<file path="src/rtl/register_file_mp.sv">
// Multi-read-port register file with r0 hard-wired to zero and a valid/ready debug dump engine.
// Optional REGFILE_BYPASS_EN: write-through of the in-flight write onto matching read ports.

module register_file_mp_rd_port #(
    parameter int NB_DATA     = 32,
    parameter int N_REGISTERS = 32,
    parameter int NB_REGISTER = 5
) (
    input  logic [N_REGISTERS-1:0][NB_DATA-1:0] registers,
    input  logic [NB_REGISTER-1:0]              sel,
    input  logic                                clear,
    input  logic                                bypass_hit,
    input  logic [NB_DATA-1:0]                  bypass_data,
    output logic [NB_DATA-1:0]                  data
);
    always_comb begin
        data = registers[sel];
        if (clear)
            data = '0;
        else if (bypass_hit)
            data = bypass_data;
    end
endmodule

module register_file_mp #(
    parameter int NB_DATA      = 32,
    parameter int N_REGISTERS  = 32,
    parameter int NB_REGISTER  = 5,
    parameter int N_READ_PORTS = 2
) (
    input  logic                                 i_clock,
    input  logic                                 i_reset,
    input  logic                                 i_valid,
    input  logic [N_READ_PORTS*NB_REGISTER-1:0]  i_read_reg_sel,
    output logic [N_READ_PORTS*NB_DATA-1:0]      o_data_read_reg,
    input  logic [NB_REGISTER-1:0]               i_write_reg_sel,
    input  logic [NB_DATA-1:0]                   i_write_reg_data,
    input  logic                                 i_write_reg_enable,
    input  logic                                 i_dump_start,
    input  logic                                 i_dump_ready,
    output logic                                 o_dump_valid,
    output logic [NB_DATA-1:0]                   o_dump_data,
    output logic [NB_REGISTER-1:0]               o_dump_index,
    output logic                                 o_dump_busy,
    output logic                                 o_dump_done
);
    typedef enum logic [1:0] {IDLE, SEND, DONE} dump_state_t;

    localparam logic [NB_REGISTER-1:0] LAST_INDEX = NB_REGISTER'(N_REGISTERS - 1);

    logic [N_REGISTERS-1:0][NB_DATA-1:0] registers;
    logic                                write_en;

    // r0 is never written, so it stays at its reset value of zero
    assign write_en = i_valid && i_write_reg_enable && (i_write_reg_sel != '0);

    always_ff @(posedge i_clock) begin
        if (i_reset)
            registers <= '0;
        else if (write_en)
            registers[i_write_reg_sel] <= i_write_reg_data;
    end

    for (genvar k = 0; k < N_READ_PORTS; k++) begin : g_rd
        logic hit;
`ifdef REGFILE_BYPASS_EN
        assign hit = write_en && (i_read_reg_sel[k*NB_REGISTER +: NB_REGISTER] == i_write_reg_sel);
`else
        assign hit = 1'b0;
`endif
        register_file_mp_rd_port #(
            .NB_DATA     (NB_DATA),
            .N_REGISTERS (N_REGISTERS),
            .NB_REGISTER (NB_REGISTER)
        ) u_rd (
            .registers   (registers),
            .sel         (i_read_reg_sel[k*NB_REGISTER +: NB_REGISTER]),
            .clear       (i_reset),
            .bypass_hit  (hit),
            .bypass_data (i_write_reg_data),
            .data        (o_data_read_reg[k*NB_DATA +: NB_DATA])
        );
    end

    dump_state_t             state, state_next;
    logic [NB_DATA-1:0]      dump_data, dump_data_next;
    logic [NB_REGISTER-1:0]  dump_index, dump_index_next, index_inc;

    assign index_inc = dump_index + 1'b1;

    always_ff @(posedge i_clock) begin
        if (i_reset) begin
            state      <= IDLE;
            dump_data  <= '0;
            dump_index <= '0;
        end else begin
            state      <= state_next;
            dump_data  <= dump_data_next;
            dump_index <= dump_index_next;
        end
    end

    // Words are captured from the array at the load edge, so a same-edge write is not seen
    always_comb begin
        state_next      = state;
        dump_data_next  = dump_data;
        dump_index_next = dump_index;
        case (state)
            IDLE: begin
                if (i_dump_start) begin
                    dump_data_next  = registers[0];
                    dump_index_next = '0;
                    state_next      = SEND;
                end
            end
            SEND: begin
                if (i_dump_ready) begin
                    if (dump_index == LAST_INDEX) begin
                        state_next = DONE;
                    end else begin
                        dump_index_next = index_inc;
                        dump_data_next  = registers[index_inc];
                    end
                end
            end
            DONE:    state_next = IDLE;
            default: state_next = IDLE;
        endcase
    end

    assign o_dump_valid = (state == SEND);
    assign o_dump_busy  = (state != IDLE);
    assign o_dump_done  = (state == DONE);
    assign o_dump_data  = dump_data;
    assign o_dump_index = dump_index;
endmodule

</file>
<file path="config.mk">
export PLATFORM = asap7
export DESIGN_NAME = register_file_mp
export DESIGN_NICKNAME = d
export VERILOG_FILES = /design/src/rtl/register_file_mp.sv
export SDC_FILE = /design/constraint.sdc
export NUM_CORES = 2
export LEC_CHECK = 0
export BUFFER_PORTS_ARGS = -buffer_cell BUFx2_ASAP7_75t_R
export CAP_MARGIN = 25
export CORE_MARGIN = 2
export CORE_UTILIZATION = 55
export CORNER = BC
export CTS_BUF_LIST = BUFx4_ASAP7_75t_R BUFx8_ASAP7_75t_R
export DETAILED_ROUTE_END_ITERATION = 10
export GPL_TIMING_DRIVEN = 0
export PLACE_DENSITY = 0.74
export SLEW_MARGIN = 20
export SYNTH_ARGS = -nofsm -noshare
export SYNTH_HDL_FRONTEND = slang
export SYNTH_SLANG_ARGS = --single-unit
</file>
<file path="constraint.sdc">
# times in ps, capacitances in fF
create_clock -name i_clock -period 280 [get_ports i_clock]
set_input_delay 0 -clock i_clock [delete_from_list [all_inputs] [get_ports i_clock]]
set_output_delay 0 -clock i_clock [all_outputs]
set_load 2 [all_outputs]
</file>
<file path="asap7_excerpts/config.mk">
# Excerpt of asap7/config.mk
# The design's config.mk overrides what is set with ?=.
export DONT_USE_CELLS          = *x1p*_ASAP7* *xp*_ASAP7*
export DONT_USE_CELLS          += SDF* ICG*
export IO_PLACER_H             ?= M4
export IO_PLACER_V             ?= M5
export PLACE_DENSITY ?= 0.60
export MIN_ROUTING_LAYER       ?= M2
export MIN_CLK_ROUTING_LAYER   ?= M4
export MAX_ROUTING_LAYER       ?= M7
</file>
<file path="asap7_excerpts/tech.lef">
# Excerpt of asap7/lef/asap7_tech_1x_201209.lef
LAYER M2
  TYPE ROUTING ;
  DIRECTION HORIZONTAL ;
  WIDTH 0.018 ;
  PITCH 0.045 0.036 ;
END M2
LAYER M3
  TYPE ROUTING ;
  DIRECTION VERTICAL ;
  PITCH 0.036 ;
  WIDTH 0.018 ;
END M3
LAYER M4
  TYPE ROUTING ;
  DIRECTION HORIZONTAL ;
  PITCH 0.048 ;
  WIDTH 0.024 ;
END M4
LAYER M5
  TYPE ROUTING ;
  DIRECTION VERTICAL ;
  PITCH 0.048 ;
  WIDTH 0.024 ;
END M5
LAYER M6
  TYPE ROUTING ;
  DIRECTION HORIZONTAL ;
  PITCH 0.064 ;
  WIDTH 0.032 ;
END M6
LAYER M7
  TYPE ROUTING ;
  DIRECTION VERTICAL ;
  PITCH 0.064 ;
  WIDTH 0.032 ;
  TYPE ROUTING ;
  DIRECTION VERTICAL ;
END M7
# Excerpt of asap7/lef/asap7sc7p5t_28_R_1x_220121a.lef
SITE asap7sc7p5t
  CLASS CORE ;
  SIZE 0.054 BY 0.270 ;
END asap7sc7p5t
</file>
<file path="asap7_excerpts/setRC.tcl">
# Excerpt of asap7/setRC.tcl
# kohm/um and fF/um, for estimates until the routed wires are extracted.
set_layer_rc -layer M2 -resistance 4.62311E-02 -capacitance 1.84542E-01
set_layer_rc -layer M3 -resistance 3.63251E-02 -capacitance 1.53955E-01
set_layer_rc -layer M4 -resistance 2.03083E-02 -capacitance 1.89434E-01
set_layer_rc -layer M5 -resistance 1.93005E-02 -capacitance 1.71593E-01
set_layer_rc -layer M6 -resistance 1.18619E-02 -capacitance 1.76146E-01
set_layer_rc -layer M7 -resistance 1.25311E-02 -capacitance 1.47030E-01
set_wire_rc -signal -resistance 3.23151E-02 -capacitance 1.73323E-01
set_wire_rc -clock -resistance 5.13971E-02 -capacitance 1.44549E-01
</file>
<file path="asap7_excerpts/cells.lib">
/* Parts of the Liberty data used for synthesis and timing (excerpt, values as in the source).
   Cells: for some kinds of gate, the type with the most instances after synthesis. Some cells of
   the worst setup path after layout are included. Some of that path's arcs have their delay table,
   with only the index points near the path's slews and loads. Where several tables fit an arc's
   edges, the slowest sets its delay; tables that set no delay on this path are left out. Units and
   nominal conditions, the same in each file, are given once. Other cells, attributes and tables are
   omitted. */
/* asap7/lib/NLDM/asap7sc7p5t_AO_RVT_FF_nldm_211120.lib.gz */
library (asap7sc7p5t_AO_RVT_FF_nldm_211120) {
  delay_model : table_lookup;
  capacitive_load_unit (1,ff);
  leakage_power_unit : "1pW";
  time_unit : "1ps";
  voltage_unit : "1V";
  input_threshold_pct_fall : 50;
  input_threshold_pct_rise : 50;
  nom_temperature : 0;
  nom_voltage : 0.77;
  output_threshold_pct_fall : 50;
  output_threshold_pct_rise : 50;
  slew_lower_threshold_pct_fall : 10;
  slew_lower_threshold_pct_rise : 10;
  slew_upper_threshold_pct_fall : 90;
  slew_upper_threshold_pct_rise : 90;
  operating_conditions (PVT_0P77V_0C) {
    process : 1;
    temperature : 0;
    voltage : 0.77;
  }
  lu_table_template (delay_template_7x7_x1) {
    variable_1 : input_net_transition;
    variable_2 : total_output_net_capacitance;
  }
  cell (AO21x1_ASAP7_75t_R) {
    area : 0.08748;
    leakage_power () {
      value : 82.0151;
    }
    pin (Y) {
      direction : output;
      function : "(A1 * A2) + (B)";
      timing () {
        related_pin : "B";
        timing_sense : positive_unate;
        timing_type : combinational;
        when : "(!A1 * A2)";
        cell_fall (delay_template_7x7_x1) {
          index_1 ("10, 20");
          index_2 ("2.88, 5.76");
          values ( \
            "22.0666, 28.9953", \
            "24.1997, 31.1317" \
          );
        }
      }
    }
    pin (A1) {
      direction : input;
      capacitance : 0.620008;
    }
    pin (A2) {
      direction : input;
      capacitance : 0.634173;
    }
    pin (B) {
      direction : input;
      capacitance : 0.634463;
    }
  }
}
/* asap7/lib/NLDM/asap7sc7p5t_INVBUF_RVT_FF_nldm_220122.lib.gz */
library (asap7sc7p5t_INVBUF_RVT_FF_nldm_211120) {
  lu_table_template (delay_template_7x7_x1) {
    variable_1 : input_net_transition;
    variable_2 : total_output_net_capacitance;
  }
  cell (BUFx2_ASAP7_75t_R) {
    area : 0.0729;
    leakage_power () {
      value : 86.9786;
    }
    pin (Y) {
      direction : output;
      function : "A";
    }
    pin (A) {
      direction : input;
      capacitance : 0.577042;
    }
  }
  cell (BUFx3_ASAP7_75t_R) {
    area : 0.08748;
    pin (Y) {
      direction : output;
      function : "A";
      timing () {
        related_pin : "A";
        timing_sense : positive_unate;
        timing_type : combinational;
        cell_fall (delay_template_7x7_x1) {
          index_1 ("10, 20");
          index_2 ("1.44, 2.88, 5.76");
          values ( \
            "13.7892, 15.4008, 18.1104", \
            "16.8735, 18.4813, 21.196" \
          );
        }
      }
    }
    pin (A) {
      direction : input;
      capacitance : 0.693513;
    }
  }
  cell (INVx2_ASAP7_75t_R) {
    area : 0.05832;
    pin (Y) {
      direction : output;
      function : "!A";
      timing () {
        related_pin : "A";
        timing_sense : negative_unate;
        timing_type : combinational;
        cell_fall (delay_template_7x7_x1) {
          index_1 ("10, 20, 40");
          index_2 ("11.52, 23.04");
          values ( \
            "17.8942, 31.1912", \
            "21.0103, 34.3626", \
            "26.9845, 40.8532" \
          );
        }
      }
    }
    pin (A) {
      direction : input;
      capacitance : 1.32045;
    }
  }
}
/* asap7/lib/NLDM/asap7sc7p5t_OA_RVT_FF_nldm_211120.lib.gz */
library (asap7sc7p5t_OA_RVT_FF_nldm_211120) {
  lu_table_template (delay_template_7x7_x1) {
    variable_1 : input_net_transition;
    variable_2 : total_output_net_capacitance;
  }
  cell (OA211x2_ASAP7_75t_R) {
    area : 0.11664;
    leakage_power () {
      value : 109.87;
    }
    pin (Y) {
      direction : output;
      function : "(A1 * B * C) + (A2 * B * C)";
      timing () {
        related_pin : "A2";
        timing_sense : positive_unate;
        timing_type : combinational;
        cell_fall (delay_template_7x7_x1) {
          index_1 ("10, 20");
          index_2 ("1.44, 2.88, 5.76, 11.52");
          values ( \
            "23.5575, 26.3436, 30.8953, 38.6125", \
            "26.6167, 29.4031, 33.9049, 41.622" \
          );
        }
      }
      timing () {
        related_pin : "B";
        timing_sense : positive_unate;
        timing_type : combinational;
        when : "(A1 * A2 * C)";
        cell_fall (delay_template_7x7_x1) {
          index_1 ("20, 40");
          index_2 ("2.88, 5.76");
          values ( \
            "33.1619, 37.7473", \
            "40.0897, 44.6696" \
          );
        }
      }
      timing () {
        related_pin : "C";
        timing_sense : positive_unate;
        timing_type : combinational;
        when : "(A1 * A2 * B)";
        cell_fall (delay_template_7x7_x1) {
          index_1 ("20, 40, 80, 160");
          index_2 ("1.44, 2.88, 5.76");
          values ( \
            "31.9513, 34.8739, 39.486", \
            "39.046, 41.9706, 46.5695", \
            "51.105, 54.2167, 59.0118", \
            "68.6112, 72.0345, 77.2663" \
          );
        }
      }
    }
    pin (A1) {
      direction : input;
      capacitance : 0.541166;
    }
    pin (A2) {
      direction : input;
      capacitance : 0.570419;
    }
    pin (B) {
      direction : input;
      capacitance : 0.437017;
    }
    pin (C) {
      direction : input;
      capacitance : 0.447261;
    }
  }
}
/* asap7/lib/NLDM/asap7sc7p5t_SIMPLE_RVT_FF_nldm_211120.lib.gz */
library (asap7sc7p5t_SIMPLE_RVT_FF_nldm_250407) {
  lu_table_template (delay_template_7x7) {
    variable_1 : input_net_transition;
    variable_2 : total_output_net_capacitance;
  }
  cell (NAND2x1_ASAP7_75t_R) {
    area : 0.08748;
    cell_leakage_power : 73.0228;
    leakage_power () {
      value : 73.0228;
    }
    pin (Y) {
      direction : output;
      function : "(!A) + (!B)";
    }
    pin (A) {
      direction : input;
      capacitance : 1.07898;
    }
    pin (B) {
      direction : input;
      capacitance : 1.08055;
    }
  }
  cell (OR3x1_ASAP7_75t_R) {
    area : 0.08748;
    pin (Y) {
      direction : output;
      function : "(A) + (B) + (C)";
      timing () {
        related_pin : "C";
        timing_sense : positive_unate;
        timing_type : combinational;
        cell_fall (delay_template_7x7) {
          index_1 ("10, 20");
          index_2 ("2.88, 5.76");
          values ( \
            "27.4568, 34.8433", \
            "29.1497, 36.5426" \
          );
        }
      }
    }
    pin (A) {
      direction : input;
      capacitance : 0.653695;
    }
    pin (B) {
      direction : input;
      capacitance : 0.613187;
    }
    pin (C) {
      direction : input;
      capacitance : 0.646268;
    }
  }
}
/* asap7/lib/NLDM/asap7sc7p5t_SEQ_RVT_FF_nldm_220123.lib */
library (asap7sc7p5t_SEQ_RVT_FF_nldm_220123) {
  cell (DFFHQNx1_ASAP7_75t_R) {
    area : 0.2916;
    leakage_power () {
      value : 150.698;
    }
    pin (QN) {
      direction : output;
      function : "IQN";
    }
    pin (CLK) {
      direction : input;
      capacitance : 0.52201;
    }
    pin (D) {
      direction : input;
      capacitance : 0.62135;
    }
    ff (IQN,IQNN) {
      clocked_on : "CLK";
      next_state : "!D";
    }
  }
}
</file>
# [After elaboration in Yosys (flattened, before gate mapping)]
# Index checks and enable logic that the tools add are counted.
[totals] register_bits=1063 ramBits=0 input_bits=53 latchBits=0 wordCells=80 n_memories=0 mem_bits_ro=0 out_inout_bits=104
[classes] div=0 n_eq_ne=7 multipliers=0 n_bitwise=0 mux=23 reduce_logical=9 magnitude_cmp=5 shifts=0 addsub=1
[op_table] cell="$bwmux 1024" n=1
[op_table] cell="$bmux 32 s5" n=3
[op_table] cell="$mux 32" n=9
[op_table] cell="$demux 32 s5" n=1
[op_table] cell="$pmux 32 s2" n=1
[op_table] cell="$lt 5x6->1 const B" n=4
[op_table] cell="$mux 5" n=3
[op_table] cell="$pmux 5 s2" n=1
[op_table] cell="$mux 2" n=3
[op_table] cell="$ne 2x2->1 const B" n=3
[op_table] cell="$add 5x1->5 const B" n=1
[op_table] cell="$eq 5x5->1 const B" n=1
[op_table] cell="$ge 5x1->1 const B" n=1
[op_table] cell="$reduce_bool 5->1" n=1
[op_table] cell="$pmux 2 s2" n=1
[op_table] cell="$reduce_and 4->1" n=1
[op_table] cell="$reduce_bool 2->1" n=2
[op_table] cell="$logic_and 1x1->1" n=3
[op_table] cell="$reduce_and 3->1" n=1
[op_table] cell="$eq 2x1->1 const B" n=1
[op_table] cell="$eq 2x2->1 const B" n=1
[op_table] cell="$logic_not 2->1" n=1
[op_table] cell="$ne 2x1->1 const B" n=1

# [Logic depth before layout (Yosys ltp)]
[depth] depth_word=6 ltp_mapped=10

# [Modules after synthesis]
# A second synthesis with hierarchy kept.
[unflattened] cells_unflattened=9599 hier_area_um2=1091.196
[modules_own_cells] mod="register_file_mp" cells_each=5903 instances=1 area_each_um2=734.978
[modules_own_cells] mod="register_file_mp_rd_port" cells_each=1848 instances=2 area_each_um2=178.109

# [Worst setup path after synthesis]
# Ideal clock, no wire load.
[synth_timing] path_kind="reg-to-reg" from="register dump_index[0], in the netlist o_dump_index[0]" to="register dump_data[12], in the netlist o_dump_data[12]" path_stages_with_launch=10 n_path_buf=3 required_time_ps=269.9 arrival_time_ps=224.8 slack_ps=45.1 cell_sequence="DFFHQNx1 BUFx3 OR4x1 XNOR2x2 AND2x2 BUFx6f BUFx6f OAI21x1 AO32x1 OA211x2"
[synth_between] elab_chain_len=6
[synth_rtl] element="from (decl)" line_no="87" text="logic [NB_REGISTER-1:0] dump_index, dump_index_next, index_inc;"
[synth_rtl] element="from (signal assigned)" line_no="99" text="dump_index <= dump_index_next;"
[synth_rtl] element="$add 5x1->5" line_no="89" text="assign index_inc = dump_index + 1'b1;"
[synth_rtl] element="$bmux 32 s5" line_no="122" text="dump_data_next = registers[index_inc];"
[synth_rtl] element="$mux 32 (not written as such)" line_no="122"
[synth_rtl] element="$mux 32" line_no="118" text="if (dump_index == LAST_INDEX) begin"
[synth_rtl] element="$mux 32" line_no="117" text="if (i_dump_ready) begin"
[synth_rtl] element="$pmux 32 s2" line_no="108" text="case (state)"
[synth_rtl] element="to (signal assigned)" line_no="98" text="dump_data <= dump_data_next;"
[synth_rtl] element="to (decl)" line_no="86" text="logic [NB_DATA-1:0] dump_data, dump_data_next;"
# Several ways; a longest one is shown, not always the timed one. The select of a mux whose other input is x is not followed.
# A chain may end at the register's enable or synchronous reset.

# [Worst setup path in the final report]
[layout_timing] from="input port i_read_reg_sel[5]" to="output port o_data_read_reg[55]"
[layout_between] elab_chain_len=3
[layout_rtl] element="from (decl)" line_no="34" text="input logic [N_READ_PORTS*NB_REGISTER-1:0] i_read_reg_sel,"
[layout_rtl] element="$bmux 32 s5" line_no="17" text="data = registers[sel];"
[layout_rtl] element="$mux 32 (not written as such)" line_no="17"
[layout_rtl] element="$mux 32" line_no="18" text="if (clear)"
[layout_rtl] element="to (decl)" line_no="35" text="output logic [N_READ_PORTS*NB_DATA-1:0] o_data_read_reg,"
# Every way passes these cells. The select of a mux whose other input is x is not followed.

# [Cells and area after synthesis, for the excerpt's cell types]
[synth_cell_usage] cell="OA211x2" n=2263 area_um2=263.956
[synth_cell_usage] cell="NAND2x1" n=1646 area_um2=143.992
[synth_cell_usage] cell="AO21x1" n=1111 area_um2=97.190
[synth_cell_usage] cell="DFFHQNx1" n=1031 area_um2=300.640
[synth_cell_usage] cell="BUFx2" n=1000 area_um2=72.900
[synth_cell_usage] cell="OR3x1" n=444 area_um2=38.841
[synth_cell_usage] cell="BUFx3" n=88 area_um2=7.698
[synth_cell_usage] cell="INVx2" n=5 area_um2=0.292
[synth_cell_usage] cell="other types (19)" n=1695 area_um2=128.902
[synth_cell_usage] cell="total" n=9283 area_um2=1054.411

# [Slew, load and delay along the final worst setup path]
# Extracted parasitics: loads include the wires, and delays are computed at the effective capacitance, not at the whole load.
[layout_launch] path_kind="input-to-output" port_arrival_ps=0.0
[layout_arcs] cell="BUFx2" arc="A->Y" edge_in_out="rise->rise" input_wire_delay_ps=0.0 input_transition_ps=0.1 fanout=5 load_fF=8.50 arc_delay_ps=20.0 out_arrival_ps=20.1
[layout_arcs] cell="INVx2" arc="A->Y" edge_in_out="rise->fall" input_wire_delay_ps=3.3 input_transition_ps=31.7 fanout=9 load_fF=13.47 arc_delay_ps=22.0 out_arrival_ps=45.4
[layout_arcs] cell="BUFx2" arc="A->Y" edge_in_out="fall->fall" input_wire_delay_ps=9.8 input_transition_ps=52.2 fanout=10 load_fF=15.80 arc_delay_ps=40.9 out_arrival_ps=96.1
[layout_arcs] cell="BUFx2" arc="A->Y" edge_in_out="fall->fall" input_wire_delay_ps=3.1 input_transition_ps=47.8 fanout=10 load_fF=14.83 arc_delay_ps=34.2 out_arrival_ps=133.4
[layout_arcs] cell="OA211x2" arc="C->Y" edge_in_out="fall->fall" input_wire_delay_ps=12.8 input_transition_ps=59.6 fanout=1 load_fF=0.74 arc_delay_ps=43.5 out_arrival_ps=189.7
[layout_arcs] cell="OR3x1" arc="C->Y" edge_in_out="fall->fall" input_wire_delay_ps=0.1 input_transition_ps=10.4 fanout=1 load_fF=3.11 arc_delay_ps=27.8 out_arrival_ps=217.6
[layout_arcs] cell="OA211x2" arc="B->Y" edge_in_out="fall->fall" input_wire_delay_ps=0.7 input_transition_ps=21.7 fanout=1 load_fF=3.38 arc_delay_ps=34.3 out_arrival_ps=252.6
[layout_arcs] cell="AO21x1" arc="B->Y" edge_in_out="fall->fall" input_wire_delay_ps=0.9 input_transition_ps=16.9 fanout=1 load_fF=3.07 arc_delay_ps=23.5 out_arrival_ps=277.0
[layout_arcs] cell="OA211x2" arc="A2->Y" edge_in_out="fall->fall" input_wire_delay_ps=1.2 input_transition_ps=19.8 fanout=1 load_fF=3.37 arc_delay_ps=29.8 out_arrival_ps=308.0
[layout_arcs] cell="BUFx3" arc="A->Y" edge_in_out="fall->fall" input_wire_delay_ps=0.9 input_transition_ps=16.9 fanout=1 load_fF=2.30 arc_delay_ps=16.8 out_arrival_ps=325.6
[layout_capture] arrival_time_ps=325.9 required_time_ps=280.0 slack_ps=-45.9

==> results.md <==
- Core area: between 0.0015 and 0.002 mm^2
- CTS Root Cell: BUFx8
- Gr usage total: 28.8%
- Skew-Pair Late Insertion Delay: slightly above 90 ps
- Placer Congestion: approximately 0.93
- DRT antenna net count: 0
- Final hold viol count: 0
- R2R cell count: 9
- Port buffer count: around 150
- Yosys top cell area share: around 29%
- Cts bufs inserted: 121
- Hpwl dp: 44800 um
- Total Routed Length: ~60000 um
- Asr flop ratio synth: 0%
- Syn nets: 9336
- Min-Delay Path Class: input port to flip-flop
- Post-Syn Area: 0.00105 mm^2
- H-tree Lvls: 3
- Failing checks: negative setup slack
- Worst Path Arrival: 326 ps
- Max-cap viol count: 0
- F_max: between 3000 and 4000 MHz
- Die Wd: roughly 48 um
- Mean post-synth cell area: about 0.11 um^2
- Yosys reg bits: approximately 1000
- Final non-filler cell area: ~0.0011 mm^2
- Nets@finish: 9992
- Grt total ovfl: 0
- Worst setup SP type: input port
- Worst Clk Skew: between 7 and 8 ps
- First-pass GRT wire length: 73800 um
- RR Startpoint: o_dump_index[0]
- Residual DRC count: 0
- Max IR drop VDD: between 0.008 and 0.009 V
- Top_reg_cell synth: DFFHQNx1
- Leakage: approximately 0.86 uW
- Sequential area share after synthesis: roughly 29%
- CTS sink count: between 1000 and 1500
- Total number of vias: 117000
- DR WL/cell: 5.62 um
- Ys Warns: 1
- Dpl ws: -24.3 ps
- Rows: around 160
- Syn Inst Count: between 9000 and 10000
- Total iterations of the first detailed-routing run: 8
- Library cells used by synthesis: 27
- Placed inst area: 0.00108 mm^2
- Routed vias/inst: about 11
- Hold Crit Start: i_write_reg_data[4]
- Pwr Density: around 12000 mW/mm^2
- Number of global-route vias before repair: between 90000 and 100k
- Hold Crit Depth: 7
- ANT cells: 0
- CP Launch Point: i_read_reg_sel[5]
- Initial drt markers: between 5000 and 6000
- IO Pins: 157
- Leading cell type by number of instances after synthesis: OA211x2
- Commonest cells post-synth: OA211x2 (2263), NAND2x1 (1646), AO21x1 (1111)
- Worst EP required: between 200 and 300 ps
- Die footprint: between 0.002 and 0.0025 mm^2
- Share of cells above drive strength 1: a little under half
- Slew @ Worst Pin: around 120 ps
- CP Max Fanout: 10
- Worst setup margin: -45.9 ps
- Fin crit share: 116%
- Die Y: roughly 48 um
- Initial Util: a little under three fifths
- # setup viols final: 96
- Clock tree from TritonCTS: built
- Slew Limit Headroom: a little over three fifths
- Outcome: finished with violations
- Post-synth top area cell: DFFHQNx1
- Crit path capture type: output port
- Pins Over Slew Limit: 0
- Minimum clock period: ~330 ps
- RSZ-0062 raised after global routing: yes
- Synth area leaders: DFFHQNx1 (29%), OA211x2 (25%), NAND2x1 (14%)
- Largest net degree at the start of global routing: 18
- Clock Tree Buf Depth: 3
- P&R area growth vs syn: 8.55%
- Critical path class: input port to output port
- Clock transition at path regs: around 13 ps
-- critical path, cell delays in order --
cell and delay (ps):
BUFx2 20, INVx2 22, BUFx2 41, BUFx2 34, OA211x2 43, OR3x1 28
OA211x2 34, AO21x1 24, OA211x2 30, BUFx3 17
-- flip-flops by register name, summed over array words and instances (netlist names) --
signal and count:
o_dump_index 5, registers 992, o_dump_data 32, state 2
-- logic make-up after synthesis --
logic type | synth area share, %
AND/OR/NAND/NOR | 22.6
flip-flops | 28.5
AO/OA/AOI/OAI | 37.9
buffers and inverters | 11.0
XOR/XNOR | 0.0913
-- through the flow --
step | hold WS, ps | utilization, % | instances | TNS [ps] | total power, uW
final | 11.2 | 60.3 | 10400 | -2180 | 13300
after global routing | 6.65 | 60.3 | 10400 | -1487 | 13300
after CTS | 0.445 | 60.0 | 10400 | -1440 | 13000
after detailed placement | 24.4 | 56.7 | 9838 | -596 | 8170
after global placement | 24.3 | 56.7 | 9838 | -545 | 8160
after floorplan | -3.68 | - | 9283 | 0 | 7420
-- layout make-up --
cell class	count	area (um^2)
clock buffers	179	29.5
flip-flops and latches	1031	302
multi-input cells	6394	639
repair buffers	534	42.8
fillers	10500	755
inverters	755	33.2
well taps	403	11.8
plain buffers	1102	83.2
clock inverters	36	2.99
-- placed cells by master (no fill, tap or decap), types with 2 or more instances in the layout --
cell | netlist | final
NOR2x1 | 327 | 327
AND3x2 | 0 | 43
INVx1 | 750 | 741
OR2x2 | 23 | 23
OAI21x1 | 27 | 27
BUFx4 | 0 | 25
AND3x1 | 129 | 85
INVx3 | 0 | 11
DFFHQNx1 | 1031 | 923
AO221x1 | 139 | 139
OR3x1 | 444 | 437
INVx4 | 0 | 3
AND5x1 | 2 | 2
NAND2x1 | 1646 | 1646
CKINVDCx6p67 | 0 | 2
AND2x2 | 140 | 140
BUFx3 | 88 | 300
AO21x1 | 1111 | 1105
DFFHQNx2 | 0 | 108
AO32x1 | 60 | 60
INVx2 | 5 | 33
OA21x2 | 60 | 60
AOI21x1 | 7 | 7
BUFx2 | 1000 | 1300
OR4x1 | 5 | 5
XNOR2x2 | 6 | 6
OR3x2 | 0 | 7
AO21x2 | 0 | 6
BUFx6f | 7 | 20
OA211x2 | 2263 | 2263
BUFx8 | 0 | 154
BUFx4f | 7 | 15
AO33x2 | 3 | 3
-- repair_timing --
item | in CTS | in global routing
setup buffers | 134 | 45
pin swaps | 65 | 45
endpoints found under the setup margin | 95 | 77
endpoints found under the hold margin | 1030 | 0
hold buffers | 203 | 0
resized for setup | 199 | 50
-- per-layer routing --
metal | wire length, um | GRT usage (%)
M2 | 12700 | 49.6
M3 | 21600 | 46.8
M4 | 14600 | 26.0
M5 | 6900 | 18.3
M6 | 2070 | 4.30
M7 | 861 | 3.36
-- where the power goes --
| part | switching [uW] | total, uW | leakage [uW] | internal, uW |
|---|---|---|---|---|
| registers | 50.6 | 5670 | 0.175 | 5620 |
| clock network | 2280 | 5020 | 0.0270 | 2740 |
| logic | 1680 | 2620 | 0.654 | 932 |
-- worst paths after layout --
path                                            end  slack (ps)
worst max-delay path            o_data_read_reg[55]         -46
worst max register to register      o_dump_data[22]         -20
worst min register to register       registers[892]          57
worst min-delay path                 registers[996]          11
Note: power is estimated with default switching activity, not from simulation.
